<file path="src/rtl/load_store_unit_if.sv">
// Request/response handshake from the execute stage plus the word-addressed bus to mmu.
// The slave modport is the load/store unit; the master side is the core and mmu together.
interface load_store_unit_if;
  logic        reqValid;
  logic        reqReady;
  logic        reqWrite;
  logic [2:0]  funct3;
  logic [31:0] addr;
  logic [31:0] wdata;
  logic        respValid;
  logic [31:0] rdata;
  logic        misaligned;
  logic        illegal;
  logic [31:0] faultAddr;
  logic [31:0] vaddr;
  logic [31:0] data;
  logic [3:0]  byteena;
  logic        memWE;
  logic [31:0] q;

  modport master (
    output reqValid, reqWrite, funct3, addr, wdata, q,
    input  reqReady, respValid, rdata, misaligned, illegal, faultAddr,
           vaddr, data, byteena, memWE
  );

  modport slave (
    input  reqValid, reqWrite, funct3, addr, wdata, q,
    output reqReady, respValid, rdata, misaligned, illegal, faultAddr,
           vaddr, data, byteena, memWE
  );
endinterface

</file>
<file path="src/rtl/load_store_unit.sv">
// RV32I load/store sequencer in front of mmu: lane placement for stores, fixed-latency
// read with lane extraction and sign/zero extension for loads, fault flagging without access.
module load_store_unit #(
  parameter int unsigned READ_LATENCY = 3
) (
  input logic              clock,
  input logic              RST,
  load_store_unit_if.slave bus
);

  typedef enum logic [1:0] {IDLE, STORE, LOAD, RESP} state_t;

  localparam int unsigned CW = (READ_LATENCY < 1) ? 1 : $clog2(READ_LATENCY + 1);
  localparam logic [CW-1:0] LAST = CW'(READ_LATENCY);

  state_t      state;
  logic [CW-1:0] cnt;
  logic [2:0]  capFunct3;
  logic [1:0]  capAddrLo;

  logic        illegalReq;
  logic        misalignedReq;
  logic [3:0]  storeBe;
  logic [31:0] storeData;
  logic [31:0] lane;
  logic [31:0] laneExt;

  // Request decode, evaluated against the live request fields in IDLE.
  always_comb begin
    illegalReq    = 1'b0;
    misalignedReq = 1'b0;
    storeBe       = '0;
    storeData     = '0;

    if (bus.reqWrite) illegalReq = (bus.funct3 >= 3'd3);
    else              illegalReq = (bus.funct3 == 3'd3) || (bus.funct3[2:1] == 2'b11);

    case (bus.funct3[1:0])
      2'b01:   misalignedReq = bus.addr[0];
      2'b10:   misalignedReq = (bus.addr[1:0] != 2'b00);
      default: misalignedReq = 1'b0;
    endcase

    case (bus.funct3[1:0])
      2'b00: begin
        storeBe   = 4'b0001 << bus.addr[1:0];
        storeData = {4{bus.wdata[7:0]}};
      end
      2'b01: begin
        storeBe   = 4'b0011 << bus.addr[1:0];
        storeData = {2{bus.wdata[15:0]}};
      end
      default: begin
        storeBe   = 4'b1111;
        storeData = bus.wdata;
      end
    endcase
  end

  // Lane extraction from the returned word using the captured request.
  always_comb begin
    lane = bus.q >> {capAddrLo, 3'b000};
    case (capFunct3)
      3'd0:    laneExt = {{24{lane[7]}}, lane[7:0]};
      3'd1:    laneExt = {{16{lane[15]}}, lane[15:0]};
      3'd4:    laneExt = {24'h0, lane[7:0]};
      3'd5:    laneExt = {16'h0, lane[15:0]};
      default: laneExt = lane;
    endcase
  end

  always_ff @(posedge clock) begin
    if (RST) begin
      state          <= IDLE;
      cnt            <= '0;
      capFunct3      <= '0;
      capAddrLo      <= '0;
      bus.reqReady   <= 1'b1;
      bus.respValid  <= 1'b0;
      bus.rdata      <= '0;
      bus.misaligned <= 1'b0;
      bus.illegal    <= 1'b0;
      bus.faultAddr  <= '0;
      bus.vaddr      <= '0;
      bus.data       <= '0;
      bus.byteena    <= '0;
      bus.memWE      <= 1'b0;
    end else begin
      // Pulses and write strobes drop unless a branch below re-asserts them.
      bus.respValid  <= 1'b0;
      bus.misaligned <= 1'b0;
      bus.illegal    <= 1'b0;
      bus.memWE      <= 1'b0;
      bus.byteena    <= '0;

      case (state)
        IDLE: begin
          if (bus.reqValid) begin
            if (illegalReq) begin
              bus.illegal   <= 1'b1;
              bus.faultAddr <= bus.addr;
            end else if (misalignedReq) begin
              bus.misaligned <= 1'b1;
              bus.faultAddr  <= bus.addr;
            end else if (bus.reqWrite) begin
              state         <= STORE;
              bus.reqReady  <= 1'b0;
              bus.vaddr     <= bus.addr;
              bus.data      <= storeData;
              bus.byteena   <= storeBe;
              bus.memWE     <= 1'b1;
              bus.respValid <= 1'b1;
              bus.rdata     <= '0;
            end else begin
              state        <= LOAD;
              bus.reqReady <= 1'b0;
              bus.vaddr    <= bus.addr;
              cnt          <= '0;
              capFunct3    <= bus.funct3;
              capAddrLo    <= bus.addr[1:0];
            end
          end
        end

        STORE: begin
          state        <= IDLE;
          bus.reqReady <= 1'b1;
        end

        LOAD: begin
          if (cnt == LAST) begin
            bus.rdata     <= laneExt;
            bus.respValid <= 1'b1;
            state         <= RESP;
          end else begin
            cnt <= cnt + CW'(1);
          end
        end

        RESP: begin
          state        <= IDLE;
          bus.reqReady <= 1'b1;
        end

        default: begin
          state        <= IDLE;
          bus.reqReady <= 1'b1;
        end
      endcase
    end
  end

endmodule

</file>
<file path="src/flat_wrapper.sv">
// flat-port wrapper written by rule: the top's interface ports become plain ports
module load_store_unit_flat 
#(
  parameter int unsigned READ_LATENCY = 3
)
  (clock, RST, bus_reqValid, bus_reqWrite, bus_funct3, bus_addr, bus_wdata, bus_q, bus_reqReady, bus_respValid, bus_rdata, bus_misaligned, bus_illegal, bus_faultAddr, bus_vaddr, bus_data, bus_byteena, bus_memWE);
  load_store_unit_if bus_i ();
  input logic clock;
  input logic RST;
  input wire logic [$bits(bus_i.reqValid)-1:0] bus_reqValid;
  input wire logic [$bits(bus_i.reqWrite)-1:0] bus_reqWrite;
  input wire logic [$bits(bus_i.funct3)-1:0] bus_funct3;
  input wire logic [$bits(bus_i.addr)-1:0] bus_addr;
  input wire logic [$bits(bus_i.wdata)-1:0] bus_wdata;
  input wire logic [$bits(bus_i.q)-1:0] bus_q;
  output wire logic [$bits(bus_i.reqReady)-1:0] bus_reqReady;
  output wire logic [$bits(bus_i.respValid)-1:0] bus_respValid;
  output wire logic [$bits(bus_i.rdata)-1:0] bus_rdata;
  output wire logic [$bits(bus_i.misaligned)-1:0] bus_misaligned;
  output wire logic [$bits(bus_i.illegal)-1:0] bus_illegal;
  output wire logic [$bits(bus_i.faultAddr)-1:0] bus_faultAddr;
  output wire logic [$bits(bus_i.vaddr)-1:0] bus_vaddr;
  output wire logic [$bits(bus_i.data)-1:0] bus_data;
  output wire logic [$bits(bus_i.byteena)-1:0] bus_byteena;
  output wire logic [$bits(bus_i.memWE)-1:0] bus_memWE;
  assign bus_i.reqValid = bus_reqValid;
  assign bus_i.reqWrite = bus_reqWrite;
  assign bus_i.funct3 = bus_funct3;
  assign bus_i.addr = bus_addr;
  assign bus_i.wdata = bus_wdata;
  assign bus_i.q = bus_q;
  assign bus_reqReady = bus_i.reqReady;
  assign bus_respValid = bus_i.respValid;
  assign bus_rdata = bus_i.rdata;
  assign bus_misaligned = bus_i.misaligned;
  assign bus_illegal = bus_i.illegal;
  assign bus_faultAddr = bus_i.faultAddr;
  assign bus_vaddr = bus_i.vaddr;
  assign bus_data = bus_i.data;
  assign bus_byteena = bus_i.byteena;
  assign bus_memWE = bus_i.memWE;
  load_store_unit #(.READ_LATENCY(READ_LATENCY)) u_core (.clock(clock), .RST(RST), .bus(bus_i));
endmodule
</file>
<file path="config.mk">
export PLATFORM = asap7
export DESIGN_NAME = load_store_unit_flat
export DESIGN_NICKNAME = d
export VERILOG_FILES = /design/src/rtl/load_store_unit_if.sv /design/src/rtl/load_store_unit.sv /design/src/flat_wrapper.sv
export SDC_FILE = /design/constraint.sdc
export NUM_CORES = 1
export LEC_CHECK = 0
export BUFFER_PORTS_ARGS = -buffer_cell BUFx4_ASAP7_75t_R
export CAP_MARGIN = 20
export CORE_MARGIN = 1.5
export CORE_UTILIZATION = 35
export CORNER = BC
export DETAILED_ROUTE_END_ITERATION = 8
export GPL_ROUTABILITY_DRIVEN = 0
export GPL_TIMING_DRIVEN = 0
export PLACE_DENSITY = 0.59
export SLEW_MARGIN = 5
export SYNTH_ARGS = -nofsm -noshare
export SYNTH_HDL_FRONTEND = slang
export SYNTH_SLANG_ARGS = --single-unit
</file>
<file path="constraint.sdc">
# times in ps, capacitances in fF
create_clock -name clock -period 475 [get_ports clock]
set_input_delay 23.75 -clock clock [delete_from_list [all_inputs] [get_ports clock]]
set_output_delay 23.75 -clock clock [all_outputs]
set_load 2 [all_outputs]
</file>
<file path="asap7_excerpts/config.mk">
# From asap7/config.mk (excerpt)
# The design's config.mk overrides what is set with ?=.
export DONT_USE_CELLS          = *x1p*_ASAP7* *xp*_ASAP7*
export DONT_USE_CELLS          += SDF* ICG*
export IO_PLACER_H             ?= M4
export IO_PLACER_V             ?= M5
export PLACE_DENSITY ?= 0.60
export MIN_ROUTING_LAYER       ?= M2
export MIN_CLK_ROUTING_LAYER   ?= M4
export MAX_ROUTING_LAYER       ?= M7
</file>
<file path="asap7_excerpts/tech.lef">
# From asap7/lef/asap7_tech_1x_201209.lef (excerpt)
LAYER M1
  TYPE ROUTING ;
  DIRECTION VERTICAL ;
  PITCH 0.036 ;
  WIDTH 0.018 ;
END M1
LAYER M2
  TYPE ROUTING ;
  DIRECTION HORIZONTAL ;
  WIDTH 0.018 ;
  PITCH 0.045 0.036 ;
END M2
LAYER M3
  TYPE ROUTING ;
  DIRECTION VERTICAL ;
  PITCH 0.036 ;
  WIDTH 0.018 ;
END M3
LAYER M4
  TYPE ROUTING ;
  DIRECTION HORIZONTAL ;
  PITCH 0.048 ;
  WIDTH 0.024 ;
END M4
LAYER M5
  TYPE ROUTING ;
  DIRECTION VERTICAL ;
  PITCH 0.048 ;
  WIDTH 0.024 ;
END M5
LAYER M6
  TYPE ROUTING ;
  DIRECTION HORIZONTAL ;
  PITCH 0.064 ;
  WIDTH 0.032 ;
END M6
LAYER M7
  TYPE ROUTING ;
  DIRECTION VERTICAL ;
  PITCH 0.064 ;
  WIDTH 0.032 ;
  TYPE ROUTING ;
  DIRECTION VERTICAL ;
END M7
# From asap7/lef/asap7sc7p5t_28_R_1x_220121a.lef (excerpt)
SITE asap7sc7p5t
  CLASS CORE ;
  SIZE 0.054 BY 0.270 ;
END asap7sc7p5t
</file>
<file path="asap7_excerpts/setRC.tcl">
# From asap7/setRC.tcl (excerpt)
# Resistance in kohm and capacitance in fF, per um of wire. Final timing uses extracted values instead.
set_layer_rc -layer M2 -resistance 4.62311E-02 -capacitance 1.84542E-01
set_layer_rc -layer M3 -resistance 3.63251E-02 -capacitance 1.53955E-01
set_layer_rc -layer M4 -resistance 2.03083E-02 -capacitance 1.89434E-01
set_layer_rc -layer M5 -resistance 1.93005E-02 -capacitance 1.71593E-01
set_layer_rc -layer M6 -resistance 1.18619E-02 -capacitance 1.76146E-01
set_layer_rc -layer M7 -resistance 1.25311E-02 -capacitance 1.47030E-01
set_wire_rc -signal -resistance 3.23151E-02 -capacitance 1.73323E-01
set_wire_rc -clock -resistance 5.13971E-02 -capacitance 1.44549E-01
</file>
<file path="asap7_excerpts/cells.lib">
/* Excerpt of the cell library that the flow read, with its values unchanged. It holds, for a
   selection of cell families, the type with the most total area after synthesis of the first run.
   Some cells of the worst setup path after synthesis of the first run are included. Delay tables
   are given for some arcs of that path. Where several tables fit an arc's edges, the slowest sets
   its delay; tables that set no delay on this path are left out. The other tables are samples, cut
   to their first index points. All files have the units and conditions of the first. Other cells,
   attributes and tables are omitted. */
/* asap7/lib/NLDM/asap7sc7p5t_AO_RVT_FF_nldm_211120.lib.gz */
library (asap7sc7p5t_AO_RVT_FF_nldm_211120) {
  delay_model : table_lookup;
  capacitive_load_unit (1,ff);
  leakage_power_unit : "1pW";
  time_unit : "1ps";
  voltage_unit : "1V";
  input_threshold_pct_fall : 50;
  input_threshold_pct_rise : 50;
  nom_temperature : 0;
  nom_voltage : 0.77;
  output_threshold_pct_fall : 50;
  output_threshold_pct_rise : 50;
  slew_lower_threshold_pct_fall : 10;
  slew_lower_threshold_pct_rise : 10;
  slew_upper_threshold_pct_fall : 90;
  slew_upper_threshold_pct_rise : 90;
  operating_conditions (PVT_0P77V_0C) {
    process : 1;
    temperature : 0;
    voltage : 0.77;
  }
  lu_table_template (delay_template_7x7_x1) {
    variable_1 : input_net_transition;
    variable_2 : total_output_net_capacitance;
  }
  cell (AO21x1_ASAP7_75t_R) {
    area : 0.08748;
    pin (Y) {
      direction : output;
      function : "(A1 * A2) + (B)";
      timing () {
        related_pin : "B";
        timing_sense : positive_unate;
        timing_type : combinational;
        when : "(!A1 * A2)";
        cell_rise (delay_template_7x7_x1) {
          index_1 ("5, 10, 20, 40, 80, 160, 320");
          index_2 ("0.72, 1.44, 2.88, 5.76, 11.52, 23.04, 46.08");
          values ( \
            "10.343, 12.4777, 16.3956, 24.0208, 39.1377, 69.298, 129.574", \
            "11.8318, 13.9384, 17.8686, 25.4949, 40.6422, 70.8095, 131.094", \
            "13.9533, 16.1035, 20.0729, 27.7224, 42.8609, 73.0289, 133.312", \
            "16.7949, 18.9545, 22.9151, 30.5959, 45.7958, 75.9679, 136.258", \
            "20.3276, 22.5761, 26.5879, 34.2678, 49.4493, 79.7124, 140.036", \
            "24.4726, 26.9243, 31.0385, 38.7229, 53.9251, 84.197, 144.622", \
            "28.6874, 31.5124, 35.9731, 43.7917, 58.9716, 89.3005, 149.705" \
          );
        }
      }
    }
    pin (A1) {
      direction : input;
      capacitance : 0.620008;
    }
    pin (A2) {
      direction : input;
      capacitance : 0.634173;
    }
    pin (B) {
      direction : input;
      capacitance : 0.634463;
    }
  }
}
/* asap7/lib/NLDM/asap7sc7p5t_INVBUF_RVT_FF_nldm_220122.lib.gz */
library (asap7sc7p5t_INVBUF_RVT_FF_nldm_211120) {
  lu_table_template (delay_template_7x7_x1) {
    variable_1 : input_net_transition;
    variable_2 : total_output_net_capacitance;
  }
  cell (BUFx3_ASAP7_75t_R) {
    area : 0.08748;
    pin (Y) {
      direction : output;
      function : "A";
      timing () {
        related_pin : "A";
        timing_sense : positive_unate;
        timing_type : combinational;
        cell_fall (delay_template_7x7_x1) {
          index_1 ("5, 10, 20, 40, 80, 160, 320");
          index_2 ("1.44, 2.88, 5.76, 11.52, 23.04, 46.08, 92.16");
          values ( \
            "12.1753, 13.7857, 16.5021, 21.2998, 30.376, 48.2728, 83.9723", \
            "13.7892, 15.4008, 18.1104, 22.91, 31.9999, 49.9048, 85.5989", \
            "16.8735, 18.4813, 21.196, 26.0084, 35.091, 52.977, 88.6855", \
            "21.4569, 23.1935, 26.0286, 30.9357, 40.0614, 57.9568, 93.6266", \
            "27.9178, 29.7985, 32.795, 37.8172, 47.0131, 64.9496, 100.498", \
            "36.7644, 38.8452, 42.1467, 47.4446, 56.6964, 74.5096, 110.114", \
            "49.6091, 51.953, 55.6697, 61.3955, 71.0156, 88.8578, 124.479" \
          );
        }
      }
    }
    pin (A) {
      direction : input;
      capacitance : 0.693513;
    }
  }
  cell (INVx1_ASAP7_75t_R) {
    area : 0.04374;
    leakage_power () {
      value : 32.6162;
    }
    pin (Y) {
      direction : output;
      function : "!A";
    }
    pin (A) {
      direction : input;
      capacitance : 0.683716;
    }
  }
}
/* asap7/lib/NLDM/asap7sc7p5t_OA_RVT_FF_nldm_211120.lib.gz */
library (asap7sc7p5t_OA_RVT_FF_nldm_211120) {
  cell (OA211x2_ASAP7_75t_R) {
    area : 0.11664;
    leakage_power () {
      value : 109.87;
    }
    pin (Y) {
      direction : output;
      function : "(A1 * B * C) + (A2 * B * C)";
    }
    pin (A1) {
      direction : input;
      capacitance : 0.541166;
    }
    pin (A2) {
      direction : input;
      capacitance : 0.570419;
    }
    pin (B) {
      direction : input;
      capacitance : 0.437017;
    }
    pin (C) {
      direction : input;
      capacitance : 0.447261;
    }
  }
}
/* asap7/lib/NLDM/asap7sc7p5t_SIMPLE_RVT_FF_nldm_211120.lib.gz */
library (asap7sc7p5t_SIMPLE_RVT_FF_nldm_250407) {
  lu_table_template (delay_template_7x7) {
    variable_1 : input_net_transition;
    variable_2 : total_output_net_capacitance;
  }
  cell (NAND2x1_ASAP7_75t_R) {
    area : 0.08748;
    cell_leakage_power : 73.0228;
    leakage_power () {
      value : 73.0228;
    }
    pin (Y) {
      direction : output;
      function : "(!A) + (!B)";
    }
    pin (A) {
      direction : input;
      capacitance : 1.07898;
    }
    pin (B) {
      direction : input;
      capacitance : 1.08055;
    }
  }
  cell (NAND3x1_ASAP7_75t_R) {
    area : 0.16038;
    pin (Y) {
      direction : output;
      function : "(!A) + (!B) + (!C)";
      timing () {
        related_pin : "B";
        timing_sense : negative_unate;
        timing_type : combinational;
        cell_rise (delay_template_7x7) {
          index_1 ("5, 10, 20, 40, 80, 160, 320");
          index_2 ("0.72, 1.44, 2.88, 5.76, 11.52, 23.04, 46.08");
          values ( \
            "9.29711, 11.3301, 15.2673, 22.9821, 38.251, 68.6799, 129.47", \
            "10.8462, 12.8956, 16.8746, 24.6439, 39.953, 70.4034, 131.218", \
            "13.9325, 16.2046, 20.2144, 28.0145, 43.3992, 73.892, 134.72", \
            "18.5257, 21.4435, 26.4983, 34.9429, 50.3349, 80.8865, 141.761", \
            "25.4199, 29.159, 35.8244, 46.7316, 64.3232, 94.9931, 155.924", \
            "36.1234, 40.9878, 49.5205, 63.8325, 86.8604, 122.878, 184.334", \
            "53.5015, 59.7318, 70.8707, 89.6296, 119.432, 167.035, 240.148" \
          );
        }
      }
    }
    pin (A) {
      direction : input;
      capacitance : 1.42068;
    }
    pin (B) {
      direction : input;
      capacitance : 1.38196;
    }
    pin (C) {
      direction : input;
      capacitance : 1.33341;
    }
  }
}
/* asap7/lib/NLDM/asap7sc7p5t_SEQ_RVT_FF_nldm_220123.lib */
library (asap7sc7p5t_SEQ_RVT_FF_nldm_220123) {
  power_lut_template (passive_power_template_7x1) {
    variable_1 : input_transition_time;
  }
  cell (DFFHQNx1_ASAP7_75t_R) {
    area : 0.2916;
    leakage_power () {
      value : 150.698;
    }
    pin (QN) {
      direction : output;
      function : "IQN";
    }
    pin (CLK) {
      direction : input;
      capacitance : 0.52201;
      internal_power () {
        when : "(!D * !QN)";
        fall_power (passive_power_template_7x1) {
          index_1 ("5, 10");
          values ( \
            "0.729938, 0.724046" \
          );
        }
      }
    }
    pin (D) {
      direction : input;
      capacitance : 0.62135;
    }
    ff (IQN,IQNN) {
      clocked_on : "CLK";
      next_state : "!D";
    }
  }
}
</file>
**Use of the excerpt's cells after synthesis of the first run**

Cells by type:

| library cell | count | area of all instances (µm²) |
|---|---|---|
| DFFHQNx1 | 146 | 42.574 |
| OA211x2 | 110 | 12.830 |
| NAND2x1 | 99 | 8.661 |
| INVx1 | 165 | 7.217 |
| AO21x1 | 66 | 5.774 |
| BUFx3 | 4 | 0.350 |
| NAND3x1 | 2 | 0.321 |
| types not in the excerpt (20) | 237 | 22.847 |
| total | 829 | 100.573 |

**Slew, load and delay along the worst setup path after synthesis of the first run**

Ideal clock, no wire load.

- Path kind: reg-to-reg
- Launch clock arrival: 0.0 ps

Arcs:

| library cell | timing arc | edge in and out | slew at the input (ps) | fanout | load capacitance (fF) | arc delay (ps) |
|---|---|---|---|---|---|---|
| DFFHQNx1 | CLK to QN | rise to fall | 0.0 | 1 | 0.58 | 30.0 |
| BUFx2 | A to Y | fall to fall | 12.0 | 7 | 6.49 | 22.5 |
| NAND3x1 | B to Y | fall to rise | 19.1 | 4 | 3.36 | 21.2 |
| AO21x1 | B to Y | rise to rise | 29.8 | 1 | 1.33 | 17.2 |
| BUFx6f | A to Y | rise to rise | 11.3 | 10 | 6.34 | 15.1 |
| NOR2x1 | B to Y | rise to fall | 9.8 | 7 | 4.12 | 15.4 |
| OR3x1 | B to Y | fall to fall | 29.0 | 1 | 0.69 | 24.0 |
| BUFx3 | A to Y | fall to fall | 8.8 | 8 | 10.67 | 21.8 |
| BUFx6f | A to Y | fall to fall | 20.6 | 10 | 13.34 | 21.7 |
| OAI22x1 | A2 to Y | fall to rise | 15.0 | 1 | 0.62 | 9.7 |

- Data arrival time: 198.6 ps
- Required time: 461.6 ps
- Path slack: 263.0 ps

==> impl_metrics.yaml, run 1 <==
timing:
  final_hold_viol_count: 0
  setup_viol: 0
  worstMarginPinSlew_ps: 53.03
  rsz0062_at_grt: "no"
  fin_crit_sh_pct: 50.07
  worst_clock_skew_ps: 6.235
  slew_viol_final: 0
  max-slew-margin-rel_pct: 83.43
  fin_tns_setup_ps: 0
  finalCriticalPeriod_ps: 237.8
  fmax_mhz: 4205
pwr:
  p_int_uw: 908.8
  swShare_pct: 29.20
  p_leak_uw: 0.09214
  vdd_drop_max_mv: 2.713
  p_sw_uw: 374.9
  clkPwrFrac_pct: 37.9
  p_per_area_mw_per_mm2: 9088
  power_frac_comb_pct: 21.9
  pwr-share-seq_pct: 40.2
clock_network:
  clk_latency_ps: 65
  cts_buffers: 17
  clock-root-buffer: "BUFx4"
  cts_htree_levels: 4
  cts.sinks: 146
  cts_tree: "built"
  clkTransAtPathRegs_ps: 15
  clock_path_buffers: 2
  postCtsResizedCells: 0
logic_synthesis:
  avgSynthCellArea_um2: 0.1213
  synth_top_area_share_pct: 42.33
  ys_ff_latch: 146
  synth_area_um2: 100.6
  postSynthCellCount: 829
  synth_fp_nets: 932
  synth_top_area_cell: "DFFHQNx1"
  yosys_warnings: 1
  synthDistinctLibCells: 27
  yosysSeqAreaShare_pct: 42.33
  synth.area.top_cells: "DFFHQNx1 42%, OA211x2 13%, NAND2x1 8.6%"
routing:
  drtPass1Iterations: 4
  route.detailed.drc: 0
  detail_route.iter0.violations: 186
  routed_via_density: 6.593
  wl_per_cell_um: 2.228
  final_antenna_net_count: 0
  wirelength_mm: 2.899
  vias: 8577
setup_path:
  critPathArrivalTime_ps: 290
  critPathKind: "flip-flop to flip-flop"
  startpoint_type: "flip-flop"
  required_ps: 527
  end_kind: "flip-flop"
  crit_fanout: 10
floorplanning:
  rows: 62
  initial_core_util_pct: 35.55
  dieWidth_um: 19.95
  die_height_um: 19.95
  core_area_um2: 282.9
  ios: 240
  die_area_um2: 398.0
place:
  hpwl_mm: 2.205
  placed_cell_area_um2: 128.2
  port_buffers: 235
layout:
  area_growth_pct: 40.45
  antenna_cells: 0
  multi_input_area_um2: 45.69
  layout-drive-gt1-share_pct: 49.36
  final.fill_count: 1582
  nNetsFinal: 1267
  final_common_cell: "BUFx4"
  layout_common_cells: "236 x BUFx4, 165 x INVx1, 146 x DFFHQNx1"
  fin_area_um2: 141.3
  regArea_um2: 42.57
global_routing:
  grt_max_degree: 17
  grt_overflow: 0
  grt_pass1_vias: 8028
  grt_use_total_pct: 8.708
  grt_first_pass_wirelength_mm: 4.430
min_path:
  hold_path.class: "input pin to flip-flop"
job:
  maxCapViolCount: 0
status:
  outcome: "finished, final reports clean"
-- power by group through the flow --
stage	Clock (uW)	Sequential (uW)	Combinational, uW
CTS	491	516	282
global placement	0	531	267
finish	487	516	281
floorplan	0	529	171
detailed placement	0	531	268
global route	509	517	295
-- synthesized netlist by cell type --
cell      count
INVx1       165
DFFHQNx1    146
OA211x2     110
NAND2x1      99
AO21x1       66
BUFx2        57
AND3x1       34
OR3x1        30
AND2x2       26
OA21x2       18
OAI22x1      17
NOR2x1       15
AO222x2       8
AO32x1        8
OR2x2         5
AND4x1        4
BUFx3         4
BUFx6f        4
AOI211x1      2
NAND3x1       2
OAI21x1       2
OR4x1         2
AND3x2        1
AO221x1       1
AOI21x1       1
NOR3x1        1
OR5x1         1
-- registers in the layout, summed over array words and instances (netlist names) --
signal,count
u_core.bus.illegal,1
u_core.bus.rdata,32
u_core.bus.byteena,4
u_core.bus.reqReady,1
u_core.bus.memWE,1
u_core.bus.data,32
u_core.bus.faultAddr,32
u_core.bus.vaddr,32
u_core.bus.misaligned,1
u_core.state,2
u_core.bus.respValid,1
u_core.capAddrLo,2
u_core.cnt,2
u_core.capFunct3,3
-- what timing repair did --
action	CTS	global route
setup buffers	0	0
hold buffers	76	5
endpoints found under the hold margin	78	7
-- final timing paths --
check	slack, ps	endpoint	from	cells after the start
setup reg to reg	237	u_core.bus.rdata[29]	u_core.state[0]	9
hold / removal	3	u_core.bus.data[2]	bus_wdata[2]	3
setup / recovery	237	u_core.bus.rdata[29]	u_core.state[0]	9
hold reg to reg	35	u_core.bus.rdata[25]	u_core.bus.rdata[25]	1
-- metal layers --
| metal | GRT usage, % | wire length [um] | up-vias |
|---|---|---|---|
| M5 | 3.311 | 152 | 0 |
| M3 | 15.60 | 1263 | 492 |
| M4 | 4.393 | 318 | 142 |
| M2 | 19.65 | 1164 | 4518 |
| M1 | - | - | 3425 |
| M7 | 0 | 0 | - |
| M6 | 0 | 0 | 0 |
-- logic make-up after synthesis --
family                 after synthesis  share of synthesized area, %
and+or+nand+nor                    220                         19.48
buffers and inverters              230                         12.24
AOI/OAI and AO/OA                  233                         25.95
DFF                                146                         42.33
-- critical path: stages, from the launching register on --
cell and delay [ps]:
DFFHQNx1 34, BUFx2 23, NAND3x1 24, AO21x1 18, BUFx6f 15, NOR2x1 22, OR3x1 27, BUFx3 21
BUFx6f 23, OAI22x1 11
-- layout make-up --
cell class              instances  area share [%]
multi-input cells             453           32.35
flip-flops and latches        146           30.14
repair buffers                316           21.16
inverters                     165           5.109
plain buffers                  65           3.602
clock buffers                  18           2.694
well taps                     124           2.560
clock inverters                14           2.384
-- stage by stage --
stage               setup WS, ps  utilization [%]  power (uW)  instances  hold WS [ps]
CTS                        235.6            49.79        1289       1296        0.5036
floorplan                  263.0                -       700.2        829         29.81
detailed placement         235.1            45.30       798.2       1188         35.36
global route               228.3            49.92        1320       1301        0.2995
global placement           234.5            45.30       798.3       1188         35.31
finish                     237.2            49.92        1284       1301         3.086
Power figures use the tool's default switching activity.
==> inputs of run 2 (changes only) <==
--- a/config.mk
+++ b/config.mk
@@ -13,7 +13,7 @@
 export DETAILED_ROUTE_END_ITERATION = 8
 export GPL_ROUTABILITY_DRIVEN = 0
 export GPL_TIMING_DRIVEN = 0
-export PLACE_DENSITY = 0.59
+export PLACE_DENSITY = 0.61
 export SLEW_MARGIN = 5
 export SYNTH_ARGS = -nofsm -noshare
 export SYNTH_HDL_FRONTEND = slang
==> constraint.sdc (replaced) <==
# times in ps, capacitances in fF
create_clock -name clock -period 199 [get_ports clock]
set_input_delay 9.95 -clock clock [delete_from_list [all_inputs] [get_ports clock]]
set_output_delay 9.95 -clock clock [all_outputs]
set_load 2 [all_outputs]
==> impl_metrics.yaml, run 2 (synthesis results as in run 1) <==
place:
  dp_slack_ps: -19.18
  port_buffers: 235
  hpwl_mm: 2.238
  placed_cell_area_um2: 128.6
clock_network:
  cts_htree_levels: 4
  cts.sinks: 146
  clock_path_buffers: 2
  clk_latency_ps: 63
  cts_tree: "built"
  clock-root-buffer: "BUFx4"
  clkTransAtPathRegs_ps: 12
  cts_buffers: 17
routing:
  wl_per_cell_um: 2.158
  drtPass1Iterations: 4
  detail_route.iter0.violations: 225
  route.detailed.drc: 0
  routed_via_density: 6.422
  wirelength_mm: 3.010
  final_antenna_net_count: 0
  vias: 8959
setup_path:
  startpoint_type: "flip-flop"
  critPathKind: "flip-flop to flip-flop"
  cp_slowest_cell: "OR5x2"
  required_ps: 251
  cp_num_buf_inv: 2
  crit_fanout: 10
  rrSetupSlack_ps: 5
  critPathArrivalTime_ps: 246
  worstPathCellList: "BUFx6f > NAND2x1 > OA211x2 > OR5x2 > BUFx3 > AND3x1 > OAI22x1"
  path_delay_family: "simple AND/OR/NAND/NOR gates"
  reg2regPathDepth: 7
  end_kind: "flip-flop"
  slowest_delay_ps: 43
  path_depth: 7
layout:
  antenna_cells: 0
  nNetsFinal: 1362
  layout-drive-gt1-share_pct: 53.66
  area_growth_pct: 47.58
  final_common_cell: "BUFx4"
  fin_area_um2: 148.4
  layout_common_cells: "236 x BUFx4, 209 x BUFx2, 163 x INVx1"
min_path:
  hold_path.class: "input pin to flip-flop"
  hold_depth: 4
timing:
  final_hold_viol_count: 0
  rsz0062_at_grt: "yes"
  worst_clock_skew_ps: 3.375
  timing.final.ws_setup_ps: 4.968
  slew_viol_final: 0
  finalCriticalPeriod_ps: 194.0
  setup_viol: 0
  max-slew-margin-rel_pct: 82.99
  fin_tns_setup_ps: 0
  worstMarginPinSlew_ps: 54.43
  fin_hold_ws_ps: 3.227
  fin_crit_sh_pct: 97.50
  fmax_mhz: 5154
pwr:
  p_per_area_mw_per_mm2: 21600
  vdd_drop_max_mv: 7.795
  p_leak_uw: 0.09937
floorplanning:
  ios: 240
  die_height_um: 19.95
  rows: 62
  core_area_um2: 282.9
  dieWidth_um: 19.95
  die_area_um2: 398.0
  initial_core_util_pct: 35.55
global_routing:
  grt_use_total_pct: 8.984
  grt_pass1_vias: 8516
  grt_first_pass_wirelength_mm: 4.566
  grt_overflow: 0
  grt_max_degree: 17
status:
  outcome: "finished, final reports clean"
job:
  maxCapViolCount: 0
## run 2: path summary, 6_finish.rpt
check	startpoint	to
worst min register to register	u_core.bus.rdata[28]	u_core.bus.rdata[28]
worst max register to register	u_core.capAddrLo[1]	u_core.bus.rdata[30]
worst min-delay path	bus_wdata[4]	u_core.bus.data[4]
worst max-delay path	u_core.capAddrLo[1]	u_core.bus.rdata[30]
## run 2: per-layer routing
metal | vias up | GRT usage, % | routed length (um)
M7 | - | 0 | 0
M6 | 0 | 0 | 0
M5 | 0 | 3.351 | 151
M4 | 154 | 4.086 | 317
M3 | 529 | 17.40 | 1399
M2 | 4663 | 19.19 | 1142
M1 | 3613 | - | -
## run 2: cell type report
class | instances | area (um^2)
fillers | 1539 | 134.5
multi-input cells | 453 | 46.10
inverters | 165 | 7.246
flip-flops and latches | 146 | 42.59
clock buffers | 24 | 5.176
plain buffers | 64 | 5.482
repair buffers | 412 | 37.35
clock inverters | 7 | 0.8602
well taps | 124 | 3.616
## run 2: what timing repair did
item                                    CTS  global route
pin swaps                                 2             2
setup buffers                             7             9
endpoints found under the hold margin   114             1
endpoints found under the setup margin   21            42
cloned                                    0             2
gates resized for setup                   9            11
hold buffers                            158             1
## run 2: stage by stage
step / cells / total power, uW / utilization, %
after floorplan: 829 / 1675 / -
after global placement: 1188 / 1910 / 45.46
after detailed placement: 1188 / 1910 / 45.46
after CTS: 1384 / 3207 / 51.99
final: 1395 / 3206 / 52.46
after global routing: 1395 / 3290 / 52.46
## run 2: power breakdown
part / switching, uW / internal [uW] / leakage, uW
clock network: 480 / 757 / 0.00548
registers: 38.6 / 1190 / 0.0239
logic: 317 / 419 / 0.0700
## run 2: worst reg2reg max path, stage delays in order (launching register included)
cell and delay, ps:
DFFHQNx1 42, BUFx6f 18, NAND2x1 9, OA211x2 26, OR5x2 43, BUFx3 20, AND3x1 16, OAI22x1 10
==> inputs of run 3 (changes only) <==
--- a/config.mk
+++ b/config.mk
@@ -8,12 +8,12 @@
 export BUFFER_PORTS_ARGS = -buffer_cell BUFx4_ASAP7_75t_R
 export CAP_MARGIN = 20
 export CORE_MARGIN = 1.5
-export CORE_UTILIZATION = 35
+export CORE_UTILIZATION = 30
 export CORNER = BC
 export DETAILED_ROUTE_END_ITERATION = 8
 export GPL_ROUTABILITY_DRIVEN = 0
 export GPL_TIMING_DRIVEN = 0
-export PLACE_DENSITY = 0.61
+export PLACE_DENSITY = 0.54
 export SLEW_MARGIN = 5
 export SYNTH_ARGS = -nofsm -noshare
 export SYNTH_HDL_FRONTEND = slang
==> impl_metrics.yaml, run 3 (synthesis results as in run 1) <==
status:
  outcome: "finished, final reports clean"
routing:
  routed_via_density: 6.450
  route.m3.wl_mm: 1.490
  drtPass1Iterations: 4
  wl_m4_um: 268
  route.detailed.drc: 0
  detail_route.iter0.violations: 139
  final_antenna_net_count: 0
  wl_m2_mm: 1.252
  wl_per_cell_um: 2.257
  wirelength_mm: 3.162
  vias: 9036
timing:
  finalCriticalPeriod_ps: 195.0
  setup_viol: 0
  fin_crit_sh_pct: 97.98
  final_hold_viol_count: 0
  rsz0062_at_grt: "yes"
  max-slew-margin-rel_pct: 82.70
  worstMarginPinSlew_ps: 55.37
  timing.final.ws_setup_ps: 4.029
  fmax_mhz: 5129
  slew_viol_final: 0
  worst_clock_skew_ps: 3.521
clock_network:
  cts.sinks: 146
  clock-root-buffer: "BUFx4"
  cts_buffers: 17
  cts_tree: "built"
  clock_path_buffers: 2
  cts_htree_levels: 4
  clkTransAtPathRegs_ps: 12
  clk_latency_ps: 63
setup_path:
  startpoint_type: "flip-flop"
  end_kind: "flip-flop"
  critPathLaunch: "u_core.capAddrLo[1]"
  slowest_delay_ps: 42
  critPathKind: "flip-flop to flip-flop"
  critPathArrivalTime_ps: 246
  worstPathCellList: "BUFx3 > NAND2x1 > OA211x2 > OR5x2 > BUFx3 > AND3x1 > OAI22x1"
  r2r_start: "u_core.capAddrLo[1]"
  crit_fanout: 6
  cp_slowest_cell: "OR5x2"
  cp_num_buf_inv: 2
  path_delay_family: "simple AND/OR/NAND/NOR gates"
  required_ps: 250
  cp_common_cell: "BUFx3"
  rrSetupSlack_ps: 4
floorplanning:
  core_area_um2: 330.2
  die_height_um: 21.31
  ios: 240
  initial_core_util_pct: 30.46
  rows: 67
  dieWidth_um: 21.31
  die_area_um2: 454.1
pwr:
  p_leak_uw: 0.1001
  p_per_area_mw_per_mm2: 22450
  vdd_drop_max_mv: 7.189
layout:
  regArea_um2: 42.59
  area_growth_pct: 48.33
  multi_input_area_um2: 46.01
  final_common_cell: "BUFx4"
  final.fill_count: 1786
  nNetsFinal: 1357
  antenna_cells: 0
  layout-drive-gt1-share_pct: 53.51
  final_util_pct: 45.18
  layout_common_cells: "236 x BUFx4, 206 x BUFx2, 163 x INVx1"
  fin_area_um2: 149.2
min_path:
  hold_start: "bus_q[15]"
  hold_path.class: "input pin to flip-flop"
global_routing:
  grt_use_total_pct: 8.342
  grt_pass1_vias: 8643
  grt_overflow: 0
  grt_first_pass_wirelength_mm: 4.747
  grt_max_degree: 17
place:
  hpwl_mm: 2.380
  port_buffers: 235
  placed_cell_area_um2: 128.9
  dp_slack_ps: -20.35
job:
  maxCapViolCount: 0
## run 3: metrics by stage
stage          instances  hold WS (ps)  power [uW]  setup TNS [ps]
2_1_floorplan        829         15.89        1675               0
3_3_place_gp        1198         35.31        1914           -1108
3_5_place_dp        1198         35.55        1914           -1208
4_1_cts             1397        0.6205        3369               0
5_1_grt             1401         1.978        3440          -4.104
6_report            1401         4.881        3350               0
## run 3: path summary, 6_finish.rpt
check             cells past startpoint              endpoint
setup reg to reg                      7  u_core.bus.rdata[18]
setup / recovery                      7  u_core.bus.rdata[18]
hold / removal                        5   u_core.bus.rdata[7]
hold reg to reg                       1  u_core.bus.rdata[17]
## run 3: routing by layer
layer / part of all wire (%) / GRT usage [%] / vias up
M1: - / - / 3604
M3: 47 / 16.53 / 470
M6: 0 / 0 / 2
M5: 4.7 / 2.807 / 4
M7: 0 / 0 / -
M4: 8.5 / 3.518 / 158
M2: 40 / 17.90 / 4798
## run 3: cell type report
| cell class | count | share of cell area, % |
|---|---|---|
| repair buffers | 407 | 24.69 |
| multi-input cells | 453 | 30.84 |
| flip-flops and latches | 146 | 28.55 |
| clock buffers | 25 | 3.958 |
| plain buffers | 64 | 3.685 |
| clock inverters | 7 | 0.7916 |
| well taps | 134 | 2.619 |
| inverters | 165 | 4.867 |
## run 3: worst reg2reg max path: cells and delay by family (launching register included)
| kind | cells | stage delay [ps] |
|---|---|---|
| AND/OR/NAND/NOR | 3 | 68 |
| flip-flops | 1 | 39 |
| buffers and inverters | 2 | 38 |
| AO/OA/AOI/OAI | 2 | 37 |
## run 3: report_power, final
part           switching (uW)  internal (uW)
clock network             513            873
logic                     318            413
registers                38.8           1190
total                     870           2480
## run 3: what timing repair did
| item | in CTS | in global routing |
|---|---|---|
| endpoints found under the hold margin | 126 | 0 |
| setup buffers | 8 | 5 |
| hold buffers | 159 | 0 |
| gates cloned | 0 | 0 |
| setup endpoints to repair | 32 | 36 |
| resized for setup | 11 | 7 |
| pin swaps | 0 | 3 |
